Note: the PDK is modified. The flow below ran on IHP SG13G2 with a modified .lib file, in which the cells' delays, pin capacitances and power were randomly rescaled. The results are therefore not those of the original IHP SG13G2. The other PDK files (.lef, .gds, wire RC) are unchanged.

--- src/rtl/omok_move_ctrl.sv ---
// omok_move_ctrl: cursor/turn sequencer for an N x N omok board; issues stone writes and scans the
// placed stone's four lines for WIN_LEN-in-a-row. Draw detection is built with `define OMOK_DRAW_DETECT_EN.
module omok_move_ctrl #(
  parameter int N       = 10,
  parameter int POS_W   = 7,
  parameter int WIN_LEN = 5
) (
  input  logic             clk,
  input  logic             rst,
  input  logic             cmd_valid,
  input  logic [2:0]       cmd_code,
  input  logic             new_game,
  input  logic [N*N-1:0]   board_state,
  input  logic [N*N-1:0]   turn_map,
  output logic             cmd_ready,
  output logic [POS_W-1:0] cursor_pos,
  output logic             cur_turn,
  output logic             wr_en,
  output logic [POS_W-1:0] wr_pos,
  output logic             wr_color,
  output logic             clr_board,
  output logic             put_reject,
  output logic             busy,
  output logic             game_over,
  output logic             winner,
  output logic             draw
);

  localparam int RC_W  = $clog2(N) + 2;
  localparam int ST_W  = $clog2(WIN_LEN) + 1;
  localparam int CNT_W = $clog2(2 * WIN_LEN) + 1;

  localparam logic [RC_W-1:0]  CTR_RC    = RC_W'(N / 2 - 1);
  localparam logic [RC_W-1:0]  MAX_RC    = RC_W'(N - 1);
  localparam logic [POS_W-1:0] CTR_POS   = POS_W'((N / 2 - 1) * N + N / 2 - 1);
  localparam logic [POS_W-1:0] ROW_STEP  = POS_W'(N);
  localparam logic [ST_W-1:0]  STEP_LAST = ST_W'(WIN_LEN - 2);
  localparam logic [CNT_W-1:0] WIN_CNT   = CNT_W'(WIN_LEN);
  localparam logic [1:0]       DIR_LAST  = 2'd3;

  localparam logic [2:0] CMD_UP    = 3'd0;
  localparam logic [2:0] CMD_LEFT  = 3'd1;
  localparam logic [2:0] CMD_PUT   = 3'd2;
  localparam logic [2:0] CMD_RIGHT = 3'd3;
  localparam logic [2:0] CMD_DOWN  = 3'd5;

  typedef enum logic [2:0] {
    ST_IDLE   = 3'd0,
    ST_WRITE  = 3'd1,
    ST_SETTLE = 3'd2,
    ST_SCAN   = 3'd3,
    ST_OVER   = 3'd4
  } state_t;

  state_t           state_r;
  logic [RC_W-1:0]  row_r;
  logic [RC_W-1:0]  col_r;
  logic [POS_W-1:0] cursor_pos_r;
  logic             cur_turn_r;
  logic             wr_en_r;
  logic [POS_W-1:0] wr_pos_r;
  logic             wr_color_r;
  logic             clr_board_r;
  logic             put_reject_r;
  logic             game_over_r;
  logic             winner_r;
  logic [1:0]       dir_r;
  logic             side_r;
  logic [ST_W-1:0]  step_r;
  logic [CNT_W-1:0] count_r;

`ifdef OMOK_DRAW_DETECT_EN
  localparam int SC_W = $clog2(N * N + 1);
  localparam logic [SC_W-1:0] FULL_CNT = SC_W'(N * N);
  logic [SC_W-1:0] stones_r;
  logic            draw_r;
`endif

  logic                   row_mv_s;
  logic                   col_inc_s;
  logic                   col_dec_s;
  logic signed [RC_W-1:0] off_s;
  logic signed [RC_W-1:0] row_d_s;
  logic signed [RC_W-1:0] col_d_s;
  logic signed [RC_W-1:0] pr_s;
  logic signed [RC_W-1:0] pc_s;
  logic                   on_board_s;
  logic [POS_W-1:0]       probe_idx_s;
  logic                   hit_s;
  logic                   side_done_s;
  logic [CNT_W-1:0]       total_s;

  // Direction decode: H(0,+1), V(+1,0), D(+1,+1), A(+1,-1).
  always_comb begin
    row_mv_s  = 1'b0;
    col_inc_s = 1'b0;
    col_dec_s = 1'b0;
    case (dir_r)
      2'd0: col_inc_s = 1'b1;
      2'd1: row_mv_s = 1'b1;
      2'd2: begin
        row_mv_s  = 1'b1;
        col_inc_s = 1'b1;
      end
      2'd3: begin
        row_mv_s  = 1'b1;
        col_dec_s = 1'b1;
      end
      default: begin
        row_mv_s  = 1'b0;
        col_inc_s = 1'b0;
        col_dec_s = 1'b0;
      end
    endcase
  end

  // Probe cell for the current direction/side/step; off-board probes never index the board.
  always_comb begin
    off_s = RC_W'(step_r) + RC_W'(1);
    if (row_mv_s) begin
      row_d_s = off_s;
    end else begin
      row_d_s = '0;
    end
    if (col_inc_s) begin
      col_d_s = off_s;
    end else if (col_dec_s) begin
      col_d_s = -off_s;
    end else begin
      col_d_s = '0;
    end
    if (side_r) begin
      pr_s = $signed(row_r) - row_d_s;
      pc_s = $signed(col_r) - col_d_s;
    end else begin
      pr_s = $signed(row_r) + row_d_s;
      pc_s = $signed(col_r) + col_d_s;
    end
    on_board_s = !pr_s[RC_W-1] && !pc_s[RC_W-1] &&
                 (pr_s <= $signed(MAX_RC)) && (pc_s <= $signed(MAX_RC));
    if (on_board_s) begin
      probe_idx_s = POS_W'(pr_s) * ROW_STEP + POS_W'(pc_s);
    end else begin
      probe_idx_s = '0;
    end
    hit_s       = on_board_s && board_state[probe_idx_s] && (turn_map[probe_idx_s] == cur_turn_r);
    side_done_s = !hit_s || (step_r == STEP_LAST);
    if (hit_s) begin
      total_s = count_r + CNT_W'(1);
    end else begin
      total_s = count_r;
    end
  end

  // Game sequencer: cursor, turn, write strobes, line scan and game-over lock.
  always_ff @(posedge clk or negedge rst) begin
    if (!rst) begin
      state_r      <= ST_IDLE;
      row_r        <= CTR_RC;
      col_r        <= CTR_RC;
      cursor_pos_r <= CTR_POS;
      cur_turn_r   <= 1'b0;
      wr_en_r      <= 1'b0;
      wr_pos_r     <= '0;
      wr_color_r   <= 1'b0;
      clr_board_r  <= 1'b0;
      put_reject_r <= 1'b0;
      game_over_r  <= 1'b0;
      winner_r     <= 1'b0;
      dir_r        <= 2'd0;
      side_r       <= 1'b0;
      step_r       <= '0;
      count_r      <= '0;
`ifdef OMOK_DRAW_DETECT_EN
      stones_r     <= '0;
      draw_r       <= 1'b0;
`endif
    end else begin
      wr_en_r      <= 1'b0;
      clr_board_r  <= 1'b0;
      put_reject_r <= 1'b0;
      if (new_game) begin
        state_r      <= ST_IDLE;
        row_r        <= CTR_RC;
        col_r        <= CTR_RC;
        cursor_pos_r <= CTR_POS;
        cur_turn_r   <= 1'b0;
        clr_board_r  <= 1'b1;
        game_over_r  <= 1'b0;
        winner_r     <= 1'b0;
        dir_r        <= 2'd0;
        side_r       <= 1'b0;
        step_r       <= '0;
`ifdef OMOK_DRAW_DETECT_EN
        stones_r     <= '0;
        draw_r       <= 1'b0;
`endif
      end else begin
`ifdef OMOK_DRAW_DETECT_EN
        if (wr_en_r) begin
          stones_r <= stones_r + SC_W'(1);
        end
`endif
        case (state_r)
          ST_IDLE, ST_OVER: begin
            if (cmd_valid) begin
              case (cmd_code)
                CMD_UP: if (row_r != '0) begin
                  row_r        <= row_r - RC_W'(1);
                  cursor_pos_r <= cursor_pos_r - ROW_STEP;
                end
                CMD_DOWN: if (row_r != MAX_RC) begin
                  row_r        <= row_r + RC_W'(1);
                  cursor_pos_r <= cursor_pos_r + ROW_STEP;
                end
                CMD_LEFT: if (col_r != '0) begin
                  col_r        <= col_r - RC_W'(1);
                  cursor_pos_r <= cursor_pos_r - POS_W'(1);
                end
                CMD_RIGHT: if (col_r != MAX_RC) begin
                  col_r        <= col_r + RC_W'(1);
                  cursor_pos_r <= cursor_pos_r + POS_W'(1);
                end
                CMD_PUT: begin
                  if ((state_r == ST_OVER) || board_state[cursor_pos_r]) begin
                    put_reject_r <= 1'b1;
                  end else begin
                    state_r    <= ST_WRITE;
                    wr_en_r    <= 1'b1;
                    wr_pos_r   <= cursor_pos_r;
                    wr_color_r <= cur_turn_r;
                  end
                end
                default: state_r <= state_r;
              endcase
            end
          end
          ST_WRITE: state_r <= ST_SETTLE;
          ST_SETTLE: begin
            state_r <= ST_SCAN;
            dir_r   <= 2'd0;
            side_r  <= 1'b0;
            step_r  <= '0;
            count_r <= CNT_W'(1);
          end
          ST_SCAN: begin
            if (!side_done_s) begin
              step_r  <= step_r + ST_W'(1);
              count_r <= total_s;
            end else if (!side_r) begin
              side_r  <= 1'b1;
              step_r  <= '0;
              count_r <= total_s;
            end else if (total_s >= WIN_CNT) begin
              state_r     <= ST_OVER;
              game_over_r <= 1'b1;
              winner_r    <= cur_turn_r;
            end else if (dir_r != DIR_LAST) begin
              dir_r   <= dir_r + 2'd1;
              side_r  <= 1'b0;
              step_r  <= '0;
              count_r <= CNT_W'(1);
            end else begin
`ifdef OMOK_DRAW_DETECT_EN
              if (stones_r == FULL_CNT) begin
                state_r     <= ST_OVER;
                game_over_r <= 1'b1;
                draw_r      <= 1'b1;
              end else begin
                state_r    <= ST_IDLE;
                cur_turn_r <= !cur_turn_r;
              end
`else
              state_r    <= ST_IDLE;
              cur_turn_r <= !cur_turn_r;
`endif
            end
          end
          default: state_r <= ST_IDLE;
        endcase
      end
    end
  end

  assign cmd_ready  = (state_r == ST_IDLE) || (state_r == ST_OVER);
  assign busy       = !((state_r == ST_IDLE) || (state_r == ST_OVER));
  assign cursor_pos = cursor_pos_r;
  assign cur_turn   = cur_turn_r;
  assign wr_en      = wr_en_r;
  assign wr_pos     = wr_pos_r;
  assign wr_color   = wr_color_r;
  assign clr_board  = clr_board_r;
  assign put_reject = put_reject_r;
  assign game_over  = game_over_r;
  assign winner     = winner_r;
`ifdef OMOK_DRAW_DETECT_EN
  assign draw       = draw_r;
`else
  assign draw       = 1'b0;
`endif

endmodule
--- config.mk ---
export PLATFORM = ihp-sg13g2
export DESIGN_NAME = omok_move_ctrl
export DESIGN_NICKNAME = d
export VERILOG_FILES = /design/src/rtl/omok_move_ctrl.sv
export SDC_FILE = /design/constraint.sdc
export NUM_CORES = 1
export LEC_CHECK = 0
export BUFFER_PORTS_ARGS = -buffer_cell sg13g2_buf_2
export CAP_MARGIN = 20
export CORE_MARGIN = 20
export CORE_UTILIZATION = 51
export CTS_CLUSTER_SIZE = 6
export DETAILED_ROUTE_END_ITERATION = 7
export LIB_FILES = /design/modified/sg13g2_stdcell_typ_1p20V_25C.lib
export PLACE_DENSITY_LB_ADDON = 0.05
export SYNTH_ARGS = -nofsm -noshare
export SYNTH_HDL_FRONTEND = slang
export SYNTH_SLANG_ARGS = --single-unit
--- constraint.sdc ---
create_clock -name clk -period 7.3 [get_ports clk]
set_input_delay 0 -clock clk [delete_from_list [all_inputs] [get_ports clk]]
set_output_delay 0 -clock clk [all_outputs]
set_load 0.05 [all_outputs]
--- ihp-sg13g2_excerpts/config.mk ---
# Excerpt of ihp-sg13g2/config.mk
# A value set with ?= is a default, which the design's own settings replace.
export DONT_USE_CELLS += \
sg13g2_lgcp_1 \
sg13g2_sighold \
sg13g2_slgcp_1 \
sg13g2_dfrbp_2
export MIN_ROUTING_LAYER    ?= Metal2
export MAX_ROUTING_LAYER    ?= Metal5
--- ihp-sg13g2_excerpts/tech.lef ---
# Excerpt of ihp-sg13g2/lef/sg13g2_tech.lef
LAYER Metal2
  TYPE ROUTING ;
  DIRECTION VERTICAL ;
  PITCH 0.48 ;
  WIDTH 0.20 ;
END Metal2
LAYER Metal3
  TYPE ROUTING ;
  DIRECTION HORIZONTAL ;
  PITCH 0.42 ;
  WIDTH 0.20 ;
END Metal3
LAYER Metal4
  TYPE ROUTING ;
  DIRECTION VERTICAL ;
  PITCH 0.48 ;
  WIDTH 0.20 ;
END Metal4
LAYER Metal5
  TYPE ROUTING ;
  DIRECTION HORIZONTAL ;
  PITCH 0.42 ;
  WIDTH 0.20 ;
END Metal5
# Excerpt of ihp-sg13g2/lef/sg13g2_stdcell.lef
SITE CoreSite
  CLASS CORE ;
  SIZE 0.48 BY 3.78 ;
END CoreSite
--- ihp-sg13g2_excerpts/setRC.tcl ---
# Excerpt of ihp-sg13g2/setRC.tcl
# Resistance in kohm and capacitance in pF, per um of wire. Final timing uses extracted values instead.
set_layer_rc -layer Metal2 -resistance 2.53519E-03 -capacitance 1.69121E-04
set_layer_rc -layer Metal3 -resistance 1.54329E-03 -capacitance 1.82832E-04
set_layer_rc -layer Metal4 -resistance 6.31424E-04 -capacitance 1.66454E-04
set_layer_rc -layer Metal5 -resistance 6.84051E-04 -capacitance 8.57431E-05
set_wire_rc -signal -resistance 2.07259E-03 -capacitance 1.73072E-04
set_wire_rc -clock -resistance 2.48603E-03 -capacitance 1.44812E-04
--- ihp-sg13g2_excerpts/modified/cells.lib ---
/* modified .lib (not the original values) */
/* An excerpt, not the whole library; the values are the modified ones that the flow read. Cells:
   for some kinds of gate, the type with the most instances after synthesis of the first run. It
   also covers part of the worst setup path after layout of the first run. Some of that path's arcs
   have their delay table, with only the index points near the path's slews and loads. Where several
   tables fit an arc's edges, the slowest sets its delay; tables that set no delay on this path are
   left out. Further tables are examples, with their first few index points only. Everything else is
   left out. */
/* /design/modified/sg13g2_stdcell_typ_1p20V_25C.lib (modified) */
library (sg13g2_stdcell_typ_1p20V_25C) {
  delay_model : table_lookup;
  capacitive_load_unit (1,pf);
  leakage_power_unit : "1pW";
  time_unit : "1ns";
  voltage_unit : "1V";
  input_threshold_pct_fall : 50;
  input_threshold_pct_rise : 50;
  nom_voltage : 1.2;
  output_threshold_pct_fall : 50;
  output_threshold_pct_rise : 50;
  slew_lower_threshold_pct_fall : 20;
  slew_lower_threshold_pct_rise : 20;
  slew_upper_threshold_pct_fall : 80;
  slew_upper_threshold_pct_rise : 80;
  power_lut_template (POWER_7x7ds1) {
    variable_1 : input_transition_time;
    variable_2 : total_output_net_capacitance;
  }
  lu_table_template (TIMING_DELAY_7x7ds1) {
    variable_1 : input_net_transition;
    variable_2 : total_output_net_capacitance;
  }
  power_lut_template (passive_POWER_7x1ds1) {
    variable_1 : input_transition_time;
  }
  cell (sg13g2_a21oi_1) {
    area : 9.072;
    cell_leakage_power : 97.3055;
    pin (Y) {
      direction : "output";
      function : "!((A1*A2)+B1)";
      max_capacitance : 0.3;
    }
    pin (A1) {
      direction : "input";
      capacitance : 0.00286322;
    }
    pin (A2) {
      direction : "input";
      capacitance : 0.00289702;
    }
    pin (B1) {
      direction : "input";
      capacitance : 0.00273438;
    }
  }
  cell (sg13g2_a221oi_1) {
    area : 14.5152;
    pin (Y) {
      direction : "output";
      function : "!((A1*A2)+(B1*B2)+C1)";
      max_capacitance : 0.3;
      timing () {
        related_pin : "B1";
        timing_sense : negative_unate;
        timing_type : combinational;
        when : "(A1 * !A2 * B2 * !C1)";
        cell_rise (TIMING_DELAY_7x7ds1) {
          index_1 ("0.0186, 0.0966");
          index_2 ("0.001, 0.0234, 0.039");
          values ( \
            "0.0801659, 0.248835, 0.364381", \
            "0.102568, 0.273798, 0.389846" \
          );
        }
      }
    }
    pin (A1) {
      direction : "input";
      capacitance : 0.00281822;
    }
    pin (A2) {
      direction : "input";
      capacitance : 0.00285235;
    }
    pin (B1) {
      direction : "input";
      capacitance : 0.0027783;
    }
    pin (B2) {
      direction : "input";
      capacitance : 0.00286956;
    }
    pin (C1) {
      direction : "input";
      capacitance : 0.0027131;
    }
  }
  cell (sg13g2_and2_1) {
    area : 9.072;
    cell_leakage_power : 143.114;
    pin (X) {
      direction : "output";
      function : "(A*B)";
      max_capacitance : 0.3;
    }
    pin (A) {
      direction : "input";
      capacitance : 0.00261884;
    }
    pin (B) {
      direction : "input";
      capacitance : 0.0026122;
    }
  }
  cell (sg13g2_and2_2) {
    area : 10.8864;
    pin (X) {
      direction : "output";
      function : "(A*B)";
      max_capacitance : 0.6;
      timing () {
        related_pin : "A";
        timing_sense : positive_unate;
        timing_type : combinational;
        cell_fall (TIMING_DELAY_7x7ds1) {
          index_1 ("0.0186, 0.0966, 0.174");
          index_2 ("0.001, 0.0468");
          values ( \
            "0.0641426, 0.123092", \
            "0.0992422, 0.159163", \
            "0.123323, 0.185123" \
          );
        }
      }
    }
    pin (A) {
      direction : "input";
      capacitance : 0.0026148;
    }
    pin (B) {
      direction : "input";
      capacitance : 0.00262982;
    }
  }
  cell (sg13g2_buf_1) {
    area : 7.2576;
    cell_leakage_power : 89.3568;
    pin (X) {
      direction : "output";
      function : "A";
      max_capacitance : 0.3;
      timing () {
        related_pin : "A";
        timing_sense : positive_unate;
        timing_type : combinational;
        cell_rise (TIMING_DELAY_7x7ds1) {
          index_1 ("0.0186, 0.0966, 0.174, 0.3294");
          index_2 ("0.0234, 0.039, 0.0648, 0.108");
          values ( \
            "0.0991709, 0.136646, 0.198504, 0.301833", \
            "0.128336, 0.165872, 0.227633, 0.331121", \
            "0.14687, 0.184335, 0.2462, 0.349549", \
            "0.174325, 0.21172, 0.273305, 0.376533" \
          );
        }
      }
    }
    pin (A) {
      direction : "input";
      capacitance : 0.00187861;
    }
  }
  cell (sg13g2_dfrbpq_1) {
    area : 48.9888;
    cell_leakage_power : 571.778;
    pin (Q) {
      direction : "output";
      function : "IQ";
      max_capacitance : 0.3;
      timing () {
        related_pin : "CLK";
        timing_sense : non_unate;
        timing_type : rising_edge;
        cell_rise (TIMING_DELAY_7x7ds1) {
          index_1 ("0.0186, 0.0966");
          index_2 ("0.001, 0.0234, 0.039, 0.0648");
          values ( \
            "0.0937872, 0.132934, 0.158923, 0.202045", \
            "0.11633, 0.155821, 0.18188, 0.224788" \
          );
        }
      }
    }
    pin (CLK) {
      direction : "input";
      capacitance : 0.00199417;
      internal_power () {
        rise_power (passive_POWER_7x1ds1) {
          index_1 ("0.0186, 0.0966, 0.174");
          values ( \
            "0.0107154, 0.0103407, 0.0103663" \
          );
        }
      }
    }
    pin (D) {
      direction : "input";
      capacitance : 0.00102213;
    }
    pin (RESET_B) {
      direction : "input";
      capacitance : 0.0036624;
    }
    ff (IQ,IQN) {
      clear : "RESET_B'";
      clocked_on : "CLK";
      next_state : "D";
    }
  }
  cell (sg13g2_inv_1) {
    area : 5.4432;
    cell_leakage_power : 63.6332;
    pin (Y) {
      direction : "output";
      function : "!(A)";
      max_capacitance : 0.3;
      timing () {
        related_pin : "A";
        timing_sense : negative_unate;
        timing_type : combinational;
        cell_rise (TIMING_DELAY_7x7ds1) {
          index_1 ("0.0186, 0.0966");
          index_2 ("0.001, 0.0234, 0.039");
          values ( \
            "0.0115162, 0.0475423, 0.0717567", \
            "0.0223067, 0.0713322, 0.0965115" \
          );
        }
      }
    }
    pin (A) {
      direction : "input";
      capacitance : 0.00283878;
    }
  }
  cell (sg13g2_mux2_1) {
    area : 18.144;
    pin (X) {
      direction : "output";
      function : "(!S*A0)+(S*A1)";
      max_capacitance : 0.3;
      timing () {
        related_pin : "A1";
        timing_sense : positive_unate;
        timing_type : combinational;
        cell_fall (TIMING_DELAY_7x7ds1) {
          index_1 ("0.0186, 0.0966, 0.174");
          index_2 ("0.001, 0.0234");
          values ( \
            "0.0882641, 0.156309", \
            "0.117094, 0.186038", \
            "0.138956, 0.209833" \
          );
        }
      }
    }
    pin (A0) {
      direction : "input";
      capacitance : 0.00264152;
    }
    pin (A1) {
      direction : "input";
      capacitance : 0.00274038;
    }
    pin (S) {
      direction : "input";
      capacitance : 0.00479779;
    }
  }
  cell (sg13g2_mux4_1) {
    area : 38.1024;
    cell_leakage_power : 762.559;
    pin (X) {
      direction : "output";
      function : "(A0*(!S0*!S1))+(A1*(S0*!S1))+(A2*(!S0*S1))+(A3*(S0*S1))";
      max_capacitance : 0.3;
      internal_power () {
        related_pin : "S1";
        rise_power (POWER_7x7ds1) {
          index_1 ("0.0186, 0.0966");
          index_2 ("0.001, 0.0234");
          values ( \
            "0.00587481, 0.00611118", \
            "0.0061066, 0.00639289" \
          );
        }
      }
    }
    pin (A0) {
      direction : "input";
      capacitance : 0.00264328;
    }
    pin (A1) {
      direction : "input";
      capacitance : 0.00262175;
    }
    pin (A2) {
      direction : "input";
      capacitance : 0.002642;
    }
    pin (A3) {
      direction : "input";
      capacitance : 0.00270067;
    }
    pin (S0) {
      direction : "input";
      capacitance : 0.00783634;
    }
    pin (S1) {
      direction : "input";
      capacitance : 0.00476715;
    }
  }
  cell (sg13g2_nand2_1) {
    area : 7.2576;
    cell_leakage_power : 114.556;
    pin (Y) {
      direction : "output";
      function : "!(A*B)";
      max_capacitance : 0.3;
    }
    pin (A) {
      direction : "input";
      capacitance : 0.00291479;
    }
    pin (B) {
      direction : "input";
      capacitance : 0.0030079;
    }
  }
  cell (sg13g2_nand3_1) {
    area : 9.072;
    pin (Y) {
      direction : "output";
      function : "!(A*B*C)";
      max_capacitance : 0.3;
      timing () {
        related_pin : "C";
        timing_sense : negative_unate;
        timing_type : combinational;
        cell_rise (TIMING_DELAY_7x7ds1) {
          index_1 ("0.0186, 0.0966, 0.174");
          index_2 ("0.001, 0.0234, 0.039");
          values ( \
            "0.0282479, 0.0863047, 0.125497", \
            "0.0555782, 0.125633, 0.16564", \
            "0.0713517, 0.157678, 0.201605" \
          );
        }
      }
    }
    pin (A) {
      direction : "input";
      capacitance : 0.00290857;
    }
    pin (B) {
      direction : "input";
      capacitance : 0.00303958;
    }
    pin (C) {
      direction : "input";
      capacitance : 0.00300896;
    }
  }
  cell (sg13g2_nor2_1) {
    area : 7.2576;
    cell_leakage_power : 133.507;
    pin (Y) {
      direction : "output";
      function : "!(A+B)";
      max_capacitance : 0.3;
      timing () {
        related_pin : "B";
        timing_sense : negative_unate;
        timing_type : combinational;
        cell_fall (TIMING_DELAY_7x7ds1) {
          index_1 ("0.0186, 0.0966, 0.174, 0.3294");
          index_2 ("0.001, 0.0234");
          values ( \
            "0.0116275, 0.0390825", \
            "0.0228941, 0.0634839", \
            "0.0289081, 0.0817032", \
            "0.0365007, 0.108946" \
          );
        }
      }
    }
    pin (A) {
      direction : "input";
      capacitance : 0.00328393;
    }
    pin (B) {
      direction : "input";
      capacitance : 0.00315258;
    }
  }
  cell (sg13g2_o21ai_1) {
    area : 9.072;
    cell_leakage_power : 117.775;
    pin (Y) {
      direction : "output";
      function : "!((A1+A2)*B1)";
      max_capacitance : 0.3;
      timing () {
        related_pin : "A2";
        timing_sense : negative_unate;
        timing_type : combinational;
        cell_rise (TIMING_DELAY_7x7ds1) {
          index_1 ("0.0186, 0.0966, 0.174");
          index_2 ("0.001, 0.0234");
          values ( \
            "0.0567293, 0.209873", \
            "0.0852605, 0.244432", \
            "0.105286, 0.278191" \
          );
        }
      }
      internal_power () {
        related_pin : "B1";
        rise_power (POWER_7x7ds1) {
          index_1 ("0.0186, 0.0966, 0.174");
          index_2 ("0.001, 0.0234, 0.039");
          values ( \
            "0.00136365, 0.00177718, 0.00177104", \
            "0.00124016, 0.00158713, 0.0016185", \
            "0.00135955, 0.00147065, 0.00158044" \
          );
        }
      }
    }
    pin (A1) {
      direction : "input";
      capacitance : 0.00276467;
    }
    pin (A2) {
      direction : "input";
      capacitance : 0.00273929;
    }
    pin (B1) {
      direction : "input";
      capacitance : 0.0026319;
    }
  }
  cell (sg13g2_or2_1) {
    area : 9.072;
    cell_leakage_power : 158.555;
    pin (X) {
      direction : "output";
      function : "(A+B)";
      max_capacitance : 0.3;
      timing () {
        related_pin : "A";
        timing_sense : positive_unate;
        timing_type : combinational;
        cell_rise (TIMING_DELAY_7x7ds1) {
          index_1 ("0.0186, 0.0966");
          index_2 ("0.001, 0.0234, 0.039");
          values ( \
            "0.032129, 0.0697344, 0.0944912", \
            "0.0533123, 0.091216, 0.116003" \
          );
        }
      }
    }
    pin (A) {
      direction : "input";
      capacitance : 0.00207375;
    }
    pin (B) {
      direction : "input";
      capacitance : 0.00192958;
    }
  }
  cell (sg13g2_tielo) {
    area : 7.2576;
    cell_leakage_power : 94.8707;
    pin (L_LO) {
      direction : "output";
      function : "0";
    }
  }
  cell (sg13g2_xnor2_1) {
    area : 14.5152;
    cell_leakage_power : 153.866;
    pin (Y) {
      direction : "output";
      function : "!(A^B)";
      max_capacitance : 0.3;
      timing () {
        related_pin : "A";
        timing_sense : non_unate;
        timing_type : combinational;
        cell_rise (TIMING_DELAY_7x7ds1) {
          index_1 ("0.0966, 0.174, 0.3294");
          index_2 ("0.001, 0.0234, 0.039, 0.0648");
          values ( \
            "0.0467045, 0.124592, 0.176061, 0.26091", \
            "0.0564569, 0.140429, 0.192343, 0.277225", \
            "0.0694716, 0.168442, 0.22369, 0.310242" \
          );
        }
      }
    }
    pin (A) {
      direction : "input";
      capacitance : 0.00421634;
    }
    pin (B) {
      direction : "input";
      capacitance : 0.00381623;
    }
  }
}
# results with the modified .lib
# The excerpt's cells in the synthesized netlist of the first run

Instances and area:

| library cell     | number | area (µm²) |
|---|---|---|
| nor2_1           | 103    | 747.5 |
| nand2_1          | 89     | 645.9 |
| o21ai_1          | 87     | 789.3 |
| buf_1            | 78     | 566.1 |
| a21oi_1          | 54     | 489.9 |
| nand3_1          | 54     | 489.9 |
| mux4_1           | 49     | 1867.0 |
| dfrbpq_1         | 48     | 2351.5 |
| inv_1            | 45     | 244.9 |
| mux2_1           | 40     | 725.8 |
| a221oi_1         | 35     | 508.0 |
| xnor2_1          | 33     | 479.0 |
| and2_1           | 25     | 226.8 |
| or2_1            | 17     | 154.2 |
| and2_2           | 1      | 10.9 |
| tielo            | 1      | 7.3 |
| other types (19) | 254    | 2909.1 |
| all cells        | 1013   | 13213.1 |

# Worst setup path after layout of the first run, arc by arc

Loads are pin plus wire capacitance. Wire resistance can move a delay away from a plain table lookup.

Kind: reg-to-reg
Clock arrival at the launching flip-flop: 0.1369 ns

Arcs:

| library cell     | timing arc | edges        | wire delay to the input (ns) | input slew (ns) | load capacitance (pF) | cell delay (ns) |
|---|---|---|---|---|---|---|
| dfrbpq_1         | CLK to Q   | rise to rise | 0.0000                       | 0.0236          | 0.0315                | 0.1477 |
| buf_1            | A to X     | rise to rise | 0.0004                       | 0.0799          | 0.0360                | 0.1520 |
| buf_1            | A to X     | rise to rise | 0.0006                       | 0.1309          | 0.0283                | 0.1482 |
| nor2_1           | B to Y     | rise to fall | 0.0003                       | 0.1046          | 0.0115                | 0.0430 |
| mux2_1           | A1 to X    | fall to fall | 0.0001                       | 0.0337          | 0.0035                | 0.1014 |
| a221oi_1         | B1 to Y    | fall to rise | 0.0000                       | 0.0342          | 0.0252                | 0.2673 |
| nand2_1          | A to Y     | rise to fall | 0.0003                       | 0.3087          | 0.0092                | 0.1287 |
| xnor2_1          | A to Y     | fall to rise | 0.0001                       | 0.0982          | 0.0318                | 0.1524 |
| xnor2_1          | A to Y     | rise to rise | 0.0005                       | 0.1612          | 0.0194                | 0.1226 |
| buf_1            | A to X     | rise to rise | 0.0004                       | 0.1091          | 0.0399                | 0.1705 |
| buf_1            | A to X     | rise to rise | 0.0008                       | 0.1442          | 0.0365                | 0.1710 |
| buf_1            | A to X     | rise to rise | 0.0002                       | 0.1327          | 0.0596                | 0.2233 |
| [... 2 more ...] | n/a        | n/a          | n/a                          | n/a             | n/a                   | n/a |
| nand3_1          | C to Y     | fall to rise | 0.0002                       | 0.0593          | 0.0049                | 0.0536 |
| nand4_1          | D to Y     | rise to fall | 0.0001                       | 0.0554          | 0.0040                | 0.1069 |
| o21ai_1          | A2 to Y    | fall to rise | 0.0000                       | 0.0863          | 0.0052                | 0.1109 |
| nand4_1          | C to Y     | rise to fall | 0.0000                       | 0.0905          | 0.0035                | 0.1108 |
| nand3_1          | B to Y     | fall to rise | 0.0000                       | 0.0777          | 0.0187                | 0.0987 |
| nor2_1           | B to Y     | rise to fall | 0.0004                       | 0.0874          | 0.0086                | 0.0347 |
| and2_2           | A to X     | fall to fall | 0.0001                       | 0.0401          | 0.0180                | 0.0957 |
| o21ai_1          | A1 to Y    | fall to rise | 0.0001                       | 0.0394          | 0.0186                | 0.1923 |
| buf_1            | A to X     | rise to rise | 0.0000                       | 0.2052          | 0.0278                | 0.1625 |
| buf_1            | A to X     | rise to rise | 0.0005                       | 0.1031          | 0.0309                | 0.1476 |
| nand4_1          | C to Y     | rise to fall | 0.0004                       | 0.1135          | 0.0074                | 0.1455 |
| mux2_1           | S to X     | fall to rise | 0.0001                       | 0.1152          | 0.0016                | 0.1418 |

Data arrival time: 3.7604 ns
Required time: 7.3677 ns
Setup slack: 3.6072 ns

# results with the modified .lib
==> results of run 1 <==
## metal layers
layer | up-vias | track usage (%) | share of wire (%)
Metal1 | 4159 | - | -
Metal2 | 4016 | 30.1 | 47
Metal3 | 309 | 21.5 | 47
Metal4 | 5 | 0.608 | 5.8
Metal5 | - | 0 | 0.093
## state kept, by name, indices dropped and copies added, names as in the netlist
name / flops
cursor_pos: 7
wr_pos: 7
col_r: 6
row_r: 6
count_r: 5
step_r: 4
state_r: 3
dir_r: 2
clr_board: 1
cur_turn: 1
game_over: 1
put_reject: 1
side_r: 1
winner: 1
wr_color: 1
wr_en: 1
## repair_timing
item                                    4_1_cts  5_1_grt
endpoints found under the setup margin        0        0
setup buffers                                 0        0
hold buffers                                  2        0
gates resized for setup                       0        0
endpoints found under the hold margin         3        0
## logic make-up after synthesis
| kind of cell | count (synthesis) | synth area share [%] |
|---|---|---|
| muxes | 89 | 19.6 |
| DFF | 48 | 17.8 |
| buffers and inverters | 151 | 9.16 |
| AOI/OAI and AO/OA | 237 | 19.0 |
| and+or+nand+nor | 443 | 29.6 |
| xor gates and xnor gates | 44 | 4.83 |
| other | 1 | 0.0549 |
## layout make-up
class	instances	area [µm²]
repair buffers	310	2680
tie cells	1	7.26
inverters	45	245
clock buffers	9	212
multi-input cells	813	9650
flip-flops and latches	48	2350
fillers	1420	9780
## synthesized netlist by cell type (all sizes together), types with 9 or more instances
| library cell | number | area, µm² |
|---|---|---|
| buf | 106 | 965 |
| nor2 | 103 | 748 |
| nand2 | 91 | 668 |
| o21ai | 87 | 789 |
| a21oi | 57 | 533 |
| nand3 | 54 | 490 |
| mux4 | 49 | 1870 |
| dfrbpq | 48 | 2350 |
| inv | 45 | 245 |
| nor3 | 45 | 408 |
| mux2 | 40 | 726 |
| a221oi | 35 | 508 |
| xnor2 | 33 | 479 |
| a22oi | 32 | 347 |
| a21o | 26 | 330 |
| and2 | 26 | 238 |
| nand2b | 21 | 191 |
| or2 | 17 | 154 |
| nor2b | 16 | 145 |
| nand4 | 15 | 163 |
| nor4 | 14 | 163 |
| nand3b | 13 | 165 |
| xor2 | 11 | 160 |
| or3 | 10 | 127 |
| and3 | 9 | 114 |
## metrics by stage
stage          worst slack (ns)  util, %
6_report                   3.61     60.8
5_1_grt                    3.24     60.8
4_1_cts                    3.67     60.8
3_5_place_dp               3.69     59.8
3_3_place_gp               3.80     59.8
2_1_floorplan              4.91        -
## power groups by stage
stage	sequential [mW]	clock [mW]	combinational, mW
finish	0.457	0.123	1.54
global route	0.464	0.135	1.67
CTS	0.458	0.126	1.52
detailed placement	0.460	0	1.51
global placement	0.460	0	1.51
floorplan	0.462	0	1.11
## worst max-delay path, stage by stage (launching register included)
cell      delay, ns
dfrbpq_1       0.15
buf_1          0.15
buf_1          0.15
nor2_1         0.04
mux2_1         0.10
a221oi_1       0.27
nand2_1        0.13
xnor2_1        0.15
xnor2_1        0.12
buf_1          0.17
buf_1          0.17
buf_1          0.22
mux2_1         0.19
mux4_1         0.19
nand3_1        0.05
nand4_1        0.11
o21ai_1        0.11
nand4_1        0.11
nand3_1        0.10
nor2_1         0.03
and2_2         0.10
o21ai_1        0.19
buf_1          0.16
buf_1          0.15
nand4_1        0.15
mux2_1         0.14
## worst paths after layout
kind                                       startpoint               endpoint  slack, ns
worst max-delay path            step_r[1]$_DFFE_PN0P_   cur_turn$_DFFE_PN0P_       3.61
worst min-delay path                              rst  step_r[2]$_DFFE_PN0P_       0.03
max in group asynchronous                         rst  wr_pos[0]$_DFFE_PN0P_       6.63
worst min register to register  step_r[0]$_DFFE_PN0P_  step_r[0]$_DFFE_PN0P_       0.17
worst max register to register  step_r[1]$_DFFE_PN0P_   cur_turn$_DFFE_PN0P_       3.61
min in group clk                          cmd_code[2]   put_reject$_DFF_PN0_       0.06
==> results.yml, run 1 <==
status:
  outcome: "complete, no violations"
global_route:
  grt_max_degree: 9
  grt_antenna_before_repair: 0
  grt_pass1_wl_um: 59100
  overflow: 0
  grt_pass1_vias: 8370
  grt_usage_pct: 12.8
routing:
  wl_per_cell_um: 32.5
  drt_iter0_drc: 582
  metal3WireLength_um: 18700
  drt_first_pass_iters: 5
  ant_nets: 0
  via_per_inst: 6.92
  vias: 8489
  routed_wl_um: 39900
  metal4_wirelength_um: 2310
  drc_errors: 0
  metal2Wirelength_um: 18900
finish:
  drive_gt1_share_pct: 20.0
  synthToLayoutAreaGrowth_pct: 14.6
  n_antenna_cell: 0
  mostFrequentLayoutCells: "229 x buf_2, 103 x nor2_1, 89 x nand2_1, 87 x o21ai_1, 79 x buf_1"
  mostFrequentLayoutCell: "buf_2"
  num-nets-final: 1435
  finalNonFillerCells: 1226
  stdcell_area_mm2: 0.0151
clock_network:
  clockBufferDepth: 2
  cts_made_buffers: 9
  htree_levels: 3
  cts_tree: "built"
  clk_latency_ns: 0.14
  cts-root-buf: "buf_8"
  clk_pin_slew_worst_paths_ns: 0.02
  cts.sinks: 48
sta:
  fmax_ghz: 0.271
  finalSetupViolCount: 0
  finalMaxSlewViolations: 0
  tightest_slew_ns: 0.309
  fin_crit_sh_pct: 50.6
  rsz0062_at_grt: "no"
  skew_ns: 0.00217
  hold-worst-slack_ns: 0.0260
  drv_fanout: 0
  min_period_ns: 3.69
  slew_headroom_pct: 87.7
  tns_ns: 0
  final-hold-violation-count: 0
logic_synthesis:
  synth_fp_nets: 1220
  netlist_area_mm2: 0.0132
  yosysWarnings: 1
  ys_seq_elements: 48
  syn_area_per_cell_um2: 13.0
  synthFlopType: "dfrbpq_1"
  synth_cells: 1013
  synthDistinctLibCells: 35
  synth-seq-area-share_pct: 17.8
placement:
  gp_congestion: 0.672
  hpwl_um: 33900
  place_area_mm2: 0.0149
  dp_cells: 1215
  io_buffers: 229
pwr:
  power.density_mw_per_mm2: 140
  cell_internal_pwr_mw: 1.02
  switchingPower_mw: 1.10
  seq_power_share_pct: 21.6
  power_mw: 2.12
  p_sw_share_pct: 51.7
  p_leak_nw: 1010
  irDropWorstVdd_v: 0.00247
  pwr-share-comb_pct: 72.6
  pwr-share-clk_pct: 5.8
setup_path:
  crit_arrival_ns: 3.76
  worst_r2r_path_depth: 25
  path_max_fanout: 8
  cp-start-kind: "flip-flop"
  cp-end-kind: "flip-flop"
  crit_type: "reg -> reg"
  cp_data_required_time_ns: 7.37
floorplanning:
  well_tap_count: 0
  rows: 41
  die_area_mm2: 0.0404
  initial_utilization_pct: 53.0
  io_pins: 231
  core_area_mm2: 0.0249
  die_y_um: 201
  die_w_um: 201
min_path:
  hold_path_class: "in -> async"
job:
  cap_violations: 0
Note: power is estimated with default switching activity, not from simulation.
==> run 2: changes to the inputs <==
--- a/config.mk
+++ b/config.mk
@@ -5,6 +5,7 @@
 export SDC_FILE = /design/constraint.sdc
 export NUM_CORES = 1
 export LEC_CHECK = 0
+export ABC_AREA = 1
 export BUFFER_PORTS_ARGS = -buffer_cell sg13g2_buf_2
 export CAP_MARGIN = 20
 export CORE_MARGIN = 20
==> constraint.sdc (replaced) <==
create_clock -name clk -period 3.7 [get_ports clk]
set_input_delay 0 -clock clk [delete_from_list [all_inputs] [get_ports clk]]
set_output_delay 0 -clock clk [all_outputs]
set_load 0.05 [all_outputs]
# results with the modified .lib
==> results.yml, run 2 <==
sta:
  final-hold-violation-count: 0
  hold-worst-slack_ns: 0.0268
  drv_fanout: 0
  tns_ns: 0
  slew_headroom_pct: 85.2
  min_period_ns: 2.61
  fin_crit_sh_pct: 70.5
  tightest_slew_ns: 0.371
  skew_ns: 0.00327
  rsz0062_at_grt: "no"
  fmax_ghz: 0.383
  finalMaxSlewViolations: 0
  finalSetupViolCount: 0
setup_path:
  cp-end-kind: "flip-flop"
  cp_common_cell: "nor2_1"
  critPathSlowestCell: "buf_1"
  cp_data_required_time_ns: 3.77
  worst_r2r_path_depth: 41
  cp-start-kind: "flip-flop"
  cpPeakStageDelay_ns: 0.18
  path_max_fanout: 8
  crit_arrival_ns: 2.68
  crit_type: "reg -> reg"
global_route:
  metal4_usage_pct: 0.0317
  grt_usage_pct: 11.9
  grt_most_used_layer: "Metal2"
  grt_antenna_before_repair: 0
  grt_max_degree: 9
  globalRoutemetal3Util_pct: 19.3
  grt_pass1_vias: 9196
  use_metal2_pct: 29.3
  grt_pass1_wl_um: 59100
  overflow: 0
clock_network:
  clk_latency_ns: 0.14
  ctsHoldBuffers: 2
  cts_tree: "built"
  htree_levels: 3
  clockBufferDepth: 2
  cts_made_buffers: 9
  cts_resized: 0
  cts_setup_buffers: 0
  cts.sinks: 48
  cts-root-buf: "buf_8"
  clk_pin_slew_worst_paths_ns: 0.02
logic_synthesis:
  synth_top_area_share_pct: 25.7
  synth-seq-area-share_pct: 16.7
  synthDistinctLibCells: 33
  synthTopCellsByCount: "497 x nor2_1, 273 x nor3_1, 138 x inv_1"
  synthFlopType: "dfrbpq_1"
  yosysMostFrequentCell: "nor2_1"
  synth_comb_area_leader: "simple AND/OR/NAND/NOR gates"
  ys_seq_elements: 48
  synth_top_area_cell: "nor2_1"
  synth_compound_area_share_pct: 4.73
  synth.area.mux_share_pct: 0.258
  synth_fp_nets: 1570
  synth_cells: 1363
  netlist_area_mm2: 0.0141
  ys_top_cells_by_area: "nor2_1 26%, nor3_1 18%, dfrbpq_1 17%, nor2b_1 5.4%, inv_1 5.3%"
  yosysWarnings: 1
  synth-simple-area-share_pct: 55.9
  syn_area_per_cell_um2: 10.3
  synth_xor_area_share_pct: 7.02
routing:
  drc_errors: 0
  drt_first_pass_iters: 4
  via_per_inst: 5.80
  drt_iter0_drc: 558
  ant_nets: 0
  wl_per_cell_um: 24.1
  routed_wl_um: 39100
  vias: 9398
  metal2Wirelength_um: 19700
  metal3WireLength_um: 17800
  metal4_wirelength_um: 1630
finish:
  num-nets-final: 1830
  mostFrequentLayoutCells: "497 x nor2_1, 273 x nor3_1, 229 x buf_2, 138 x inv_1, 100 x buf_1"
  mostFrequentLayoutCell: "nor2_1"
  drive_gt1_share_pct: 19.2
  stdcell_area_mm2: 0.0159
  fillers: 1707
  synthToLayoutAreaGrowth_pct: 12.8
  n_antenna_cell: 0
floorplanning:
  die_w_um: 206
  rows: 43
  io_pins: 231
  die_y_um: 206
  die_area_mm2: 0.0425
  well_tap_count: 0
  core_area_mm2: 0.0269
  initial_utilization_pct: 52.2
min_path:
  holdPathStages: 4
  hold_path_class: "in -> reg"
placement:
  gp_congestion: 0.573
  hpwl_um: 33800
  io_buffers: 229
  place_area_mm2: 0.0156
job:
  cap_violations: 0
status:
  outcome: "complete, no violations"
run 2: changes by cell type after synthesis, moves of 22 or more:
cell      change
mux4_1       -49
nor2_2       +27
mux2_1       -38
buf_1        -40
nor2b_1      +68
nand2_1      -85
nand3_1      -51
o21ai_1      -87
a21o_1       -26
inv_1        +93
a221oi_1     -35
and2_1       -22
nor3_1      +228
nor2_1      +394
run 2: critical path: cells and delay by family (launching register included):
kind | cells | cell delay (ns)
buffers and inverters | 11 | 0.94
xor gates and xnor gates | 2 | 0.16
and+or+nand+nor | 28 | 1.30
DFF | 1 | 0.17
run 2: cell type report:
| type | count | area (µm²) | area share [%] |
|---|---|---|---|
| clock buffer | 9 | 212 | 1.34 |
| inverter | 154 | 911 | 5.74 |
| multi-input combinational | 1078 | 9550 | 60.2 |
| sequential | 48 | 2350 | 14.8 |
| tie | 1 | 7.26 | 0.0458 |
| timing repair buffer | 331 | 2840 | 17.9 |
run 2: path summary, 6_finish.rpt:
| check | slack (ns) | start | endpoint |
|---|---|---|---|
| worst max register to register | 1.09 | dir_r[0]$_DFFE_PN0P_ | count_r[1]$_DFFE_PN0P_ |
| worst min register to register | 0.18 | game_over$_DFFE_PN0P_ | game_over$_DFFE_PN0P_ |
| max in group asynchronous | 3.27 | rst | step_r[3]$_DFFE_PN0P_ |
| worst min-delay path | 0.03 | cmd_code[0] | put_reject$_DFF_PN0_ |
| min in group asynchronous | 0.04 | rst | clr_board$_DFF_PN0_ |
| worst max-delay path | 1.09 | dir_r[0]$_DFFE_PN0P_ | count_r[1]$_DFFE_PN0P_ |
run 2: cells by family after synthesis:
family | Yosys count
buf+inv | 236
xor+xnor | 68
flops | 48
compound gates | 70
simple gates | 938
mux | 2
other cells | 1
run 2: stage by stage:
step | util [%] | cells | setup slack (ns)
after floorplan | - | 1363 | 1.94
after global placement | 58.0 | 1610 | 1.21
after detailed placement | 58.0 | 1610 | 1.11
after CTS | 58.9 | 1621 | 1.10
after global routing | 58.9 | 1621 | 0.814
final | 58.9 | 1621 | 1.09
run 2: layer usage:
metal	up-vias	share of wire (%)
Metal3	271	45
Metal1	4866	-
Metal5	-	0.10
Metal2	4252	50
Metal4	9	4.2
Power of run 2 is not shown: default switching activity piles up to over one toggle a cycle in this logic, so the estimate is an artifact.
==> run 3: changes to the inputs <==
==> constraint.sdc (replaced) <==
create_clock -name clk -period 2.2 [get_ports clk]
set_input_delay 0 -clock clk [delete_from_list [all_inputs] [get_ports clk]]
set_output_delay 0 -clock clk [all_outputs]
set_load 0.05 [all_outputs]
# results with the modified .lib
==> results.yml, run 3 (synthesis gave the netlist of run 2 again) <==
routing:
  metal3WireLength_um: 18100
  routed_wl_um: 40500
  metal4_wirelength_um: 1680
  metal2Wirelength_um: 20700
  drt_first_pass_iters: 4
  vias: 9517
  via_per_inst: 5.72
  drt_iter0_drc: 585
  wl_per_cell_um: 24.3
  ant_nets: 0
  drc_errors: 0
floorplanning:
  io_pins: 231
  core_area_mm2: 0.0269
  die_y_um: 206
  die_area_mm2: 0.0425
  die_w_um: 206
  rows: 43
  initial_utilization_pct: 52.2
  well_tap_count: 0
placement:
  place_area_mm2: 0.0158
  gp_congestion: 0.572
  hpwl_um: 34300
  io_buffers: 229
sta:
  fmax_ghz: 0.480
  final-hold-violation-count: 0
  drv_fanout: 0
  finalMaxSlewViolations: 0
  min_period_ns: 2.08
  tightest_slew_ns: 0.307
  fin_crit_sh_pct: 94.8
  finalSetupViolCount: 0
  slew_headroom_pct: 87.8
  skew_ns: 0.00265
finish:
  multi_input_area_mm2: 0.00962
  mostFrequentLayoutCell: "nor2_1"
  mostFrequentLayoutCells: "494 x nor2_1, 265 x nor3_1, 258 x buf_2, 137 x inv_1, 93 x buf_1"
  num-nets-final: 1874
  synthToLayoutAreaGrowth_pct: 17.9
  seq_area_mm2: 0.00236
  drive_gt1_share_pct: 22.8
  fillers: 1711
  stdcell_area_mm2: 0.0166
  n_antenna_cell: 0
global_route:
  overflow: 0
  grt_antenna_before_repair: 0
  grt_pass1_wl_um: 60800
  grt_max_degree: 9
  grt_usage_pct: 12.2
  grt_pass1_vias: 9379
status:
  outcome: "complete, no violations"
clock_network:
  cts-root-buf: "buf_8"
  htree_levels: 3
  clk_pin_slew_worst_paths_ns: 0.02
  cts.sinks: 48
  cts_made_buffers: 9
  clockBufferDepth: 2
  clk_latency_ns: 0.14
  cts_tree: "built"
setup_path:
  cp-start-kind: "flip-flop"
  cpPeakStageDelay_ns: 0.15
  cp_data_required_time_ns: 2.27
  path_max_fanout: 8
  critPathSlowestCell: "dfrbpq_2"
  cp_common_cell: "nor2_2"
  crit_type: "reg -> reg"
  critPathTopFamily: "simple AND/OR/NAND/NOR gates"
  cp.buffers_inverters: 7
  cp-end-kind: "flip-flop"
  crit_arrival_ns: 2.16
job:
  cap_violations: 0
min_path:
  hold_path_class: "in -> reg"
[run 3: path summary, 6_finish.rpt]
path	slack, ns	cells after the start	to	startpoint
setup reg to reg	0.12	40	count_r[0]$_DFFE_PN0P_	step_r[0]$_DFFE_PN0P_
hold reg to reg	0.18	2	winner$_DFFE_PN0P_	winner$_DFFE_PN0P_
min in group asynchronous	0.32	2	wr_pos[3]$_DFFE_PN0P_	rst
max in group asynchronous	1.20	6	col_r[4]$_DFFE_PN0P_	rst
hold / removal	0.02	3	put_reject$_DFF_PN0_	cmd_valid
setup / recovery	0.12	40	count_r[0]$_DFFE_PN0P_	step_r[0]$_DFFE_PN0P_
[run 3: metal layers]
layer | global-route usage, % | part of all wire [%]
Metal3 | 19.5 | 45
Metal4 | 0.285 | 4.1
Metal5 | 0 | 0.025
Metal2 | 30.4 | 51
[run 3: timing repair]
| action | in CTS | in global routing |
|---|---|---|
| setup endpoints to repair | 5 | 18 |
| hold buffers | 2 | 0 |
| pin swaps | 1 | 20 |
| setup buffers | 3 | 27 |
| endpoints found under the hold margin | 6 | 0 |
| gates resized for setup | 0 | 69 |
[run 3: metrics by stage]
step           setup TNS (ns)  cells  hold slack (ns)  util, %  setup WS [ns]
6_report                    0   1665           0.0163     61.6          0.115
4_1_cts                     0   1639          0.00538     59.6         0.0428
5_1_grt               -0.0421   1665           0.0178     61.6        -0.0122
3_5_place_dp                0   1625            0.117     58.6        0.00833
2_1_floorplan               0   1363           0.0193        -          0.437
3_3_place_gp                0   1625            0.118     58.6          0.110
[run 3: final cells by class]
| cell class | count | area share (%) |
|---|---|---|
| inverter | 154 | 5.51 |
| multi-input combinational | 1078 | 58.0 |
| sequential | 48 | 14.2 |
| clock buffer | 9 | 1.28 |
| timing repair buffer | 375 | 20.9 |
| tie | 1 | 0.0438 |
[run 3: tightest hold or removal path, delay by kind of cell]
kind,cells,cell delay [ns]
and+or+nand+nor,2,0.08
buffers and inverters,1,0.06
Power of run 3 is left out for the same reason.
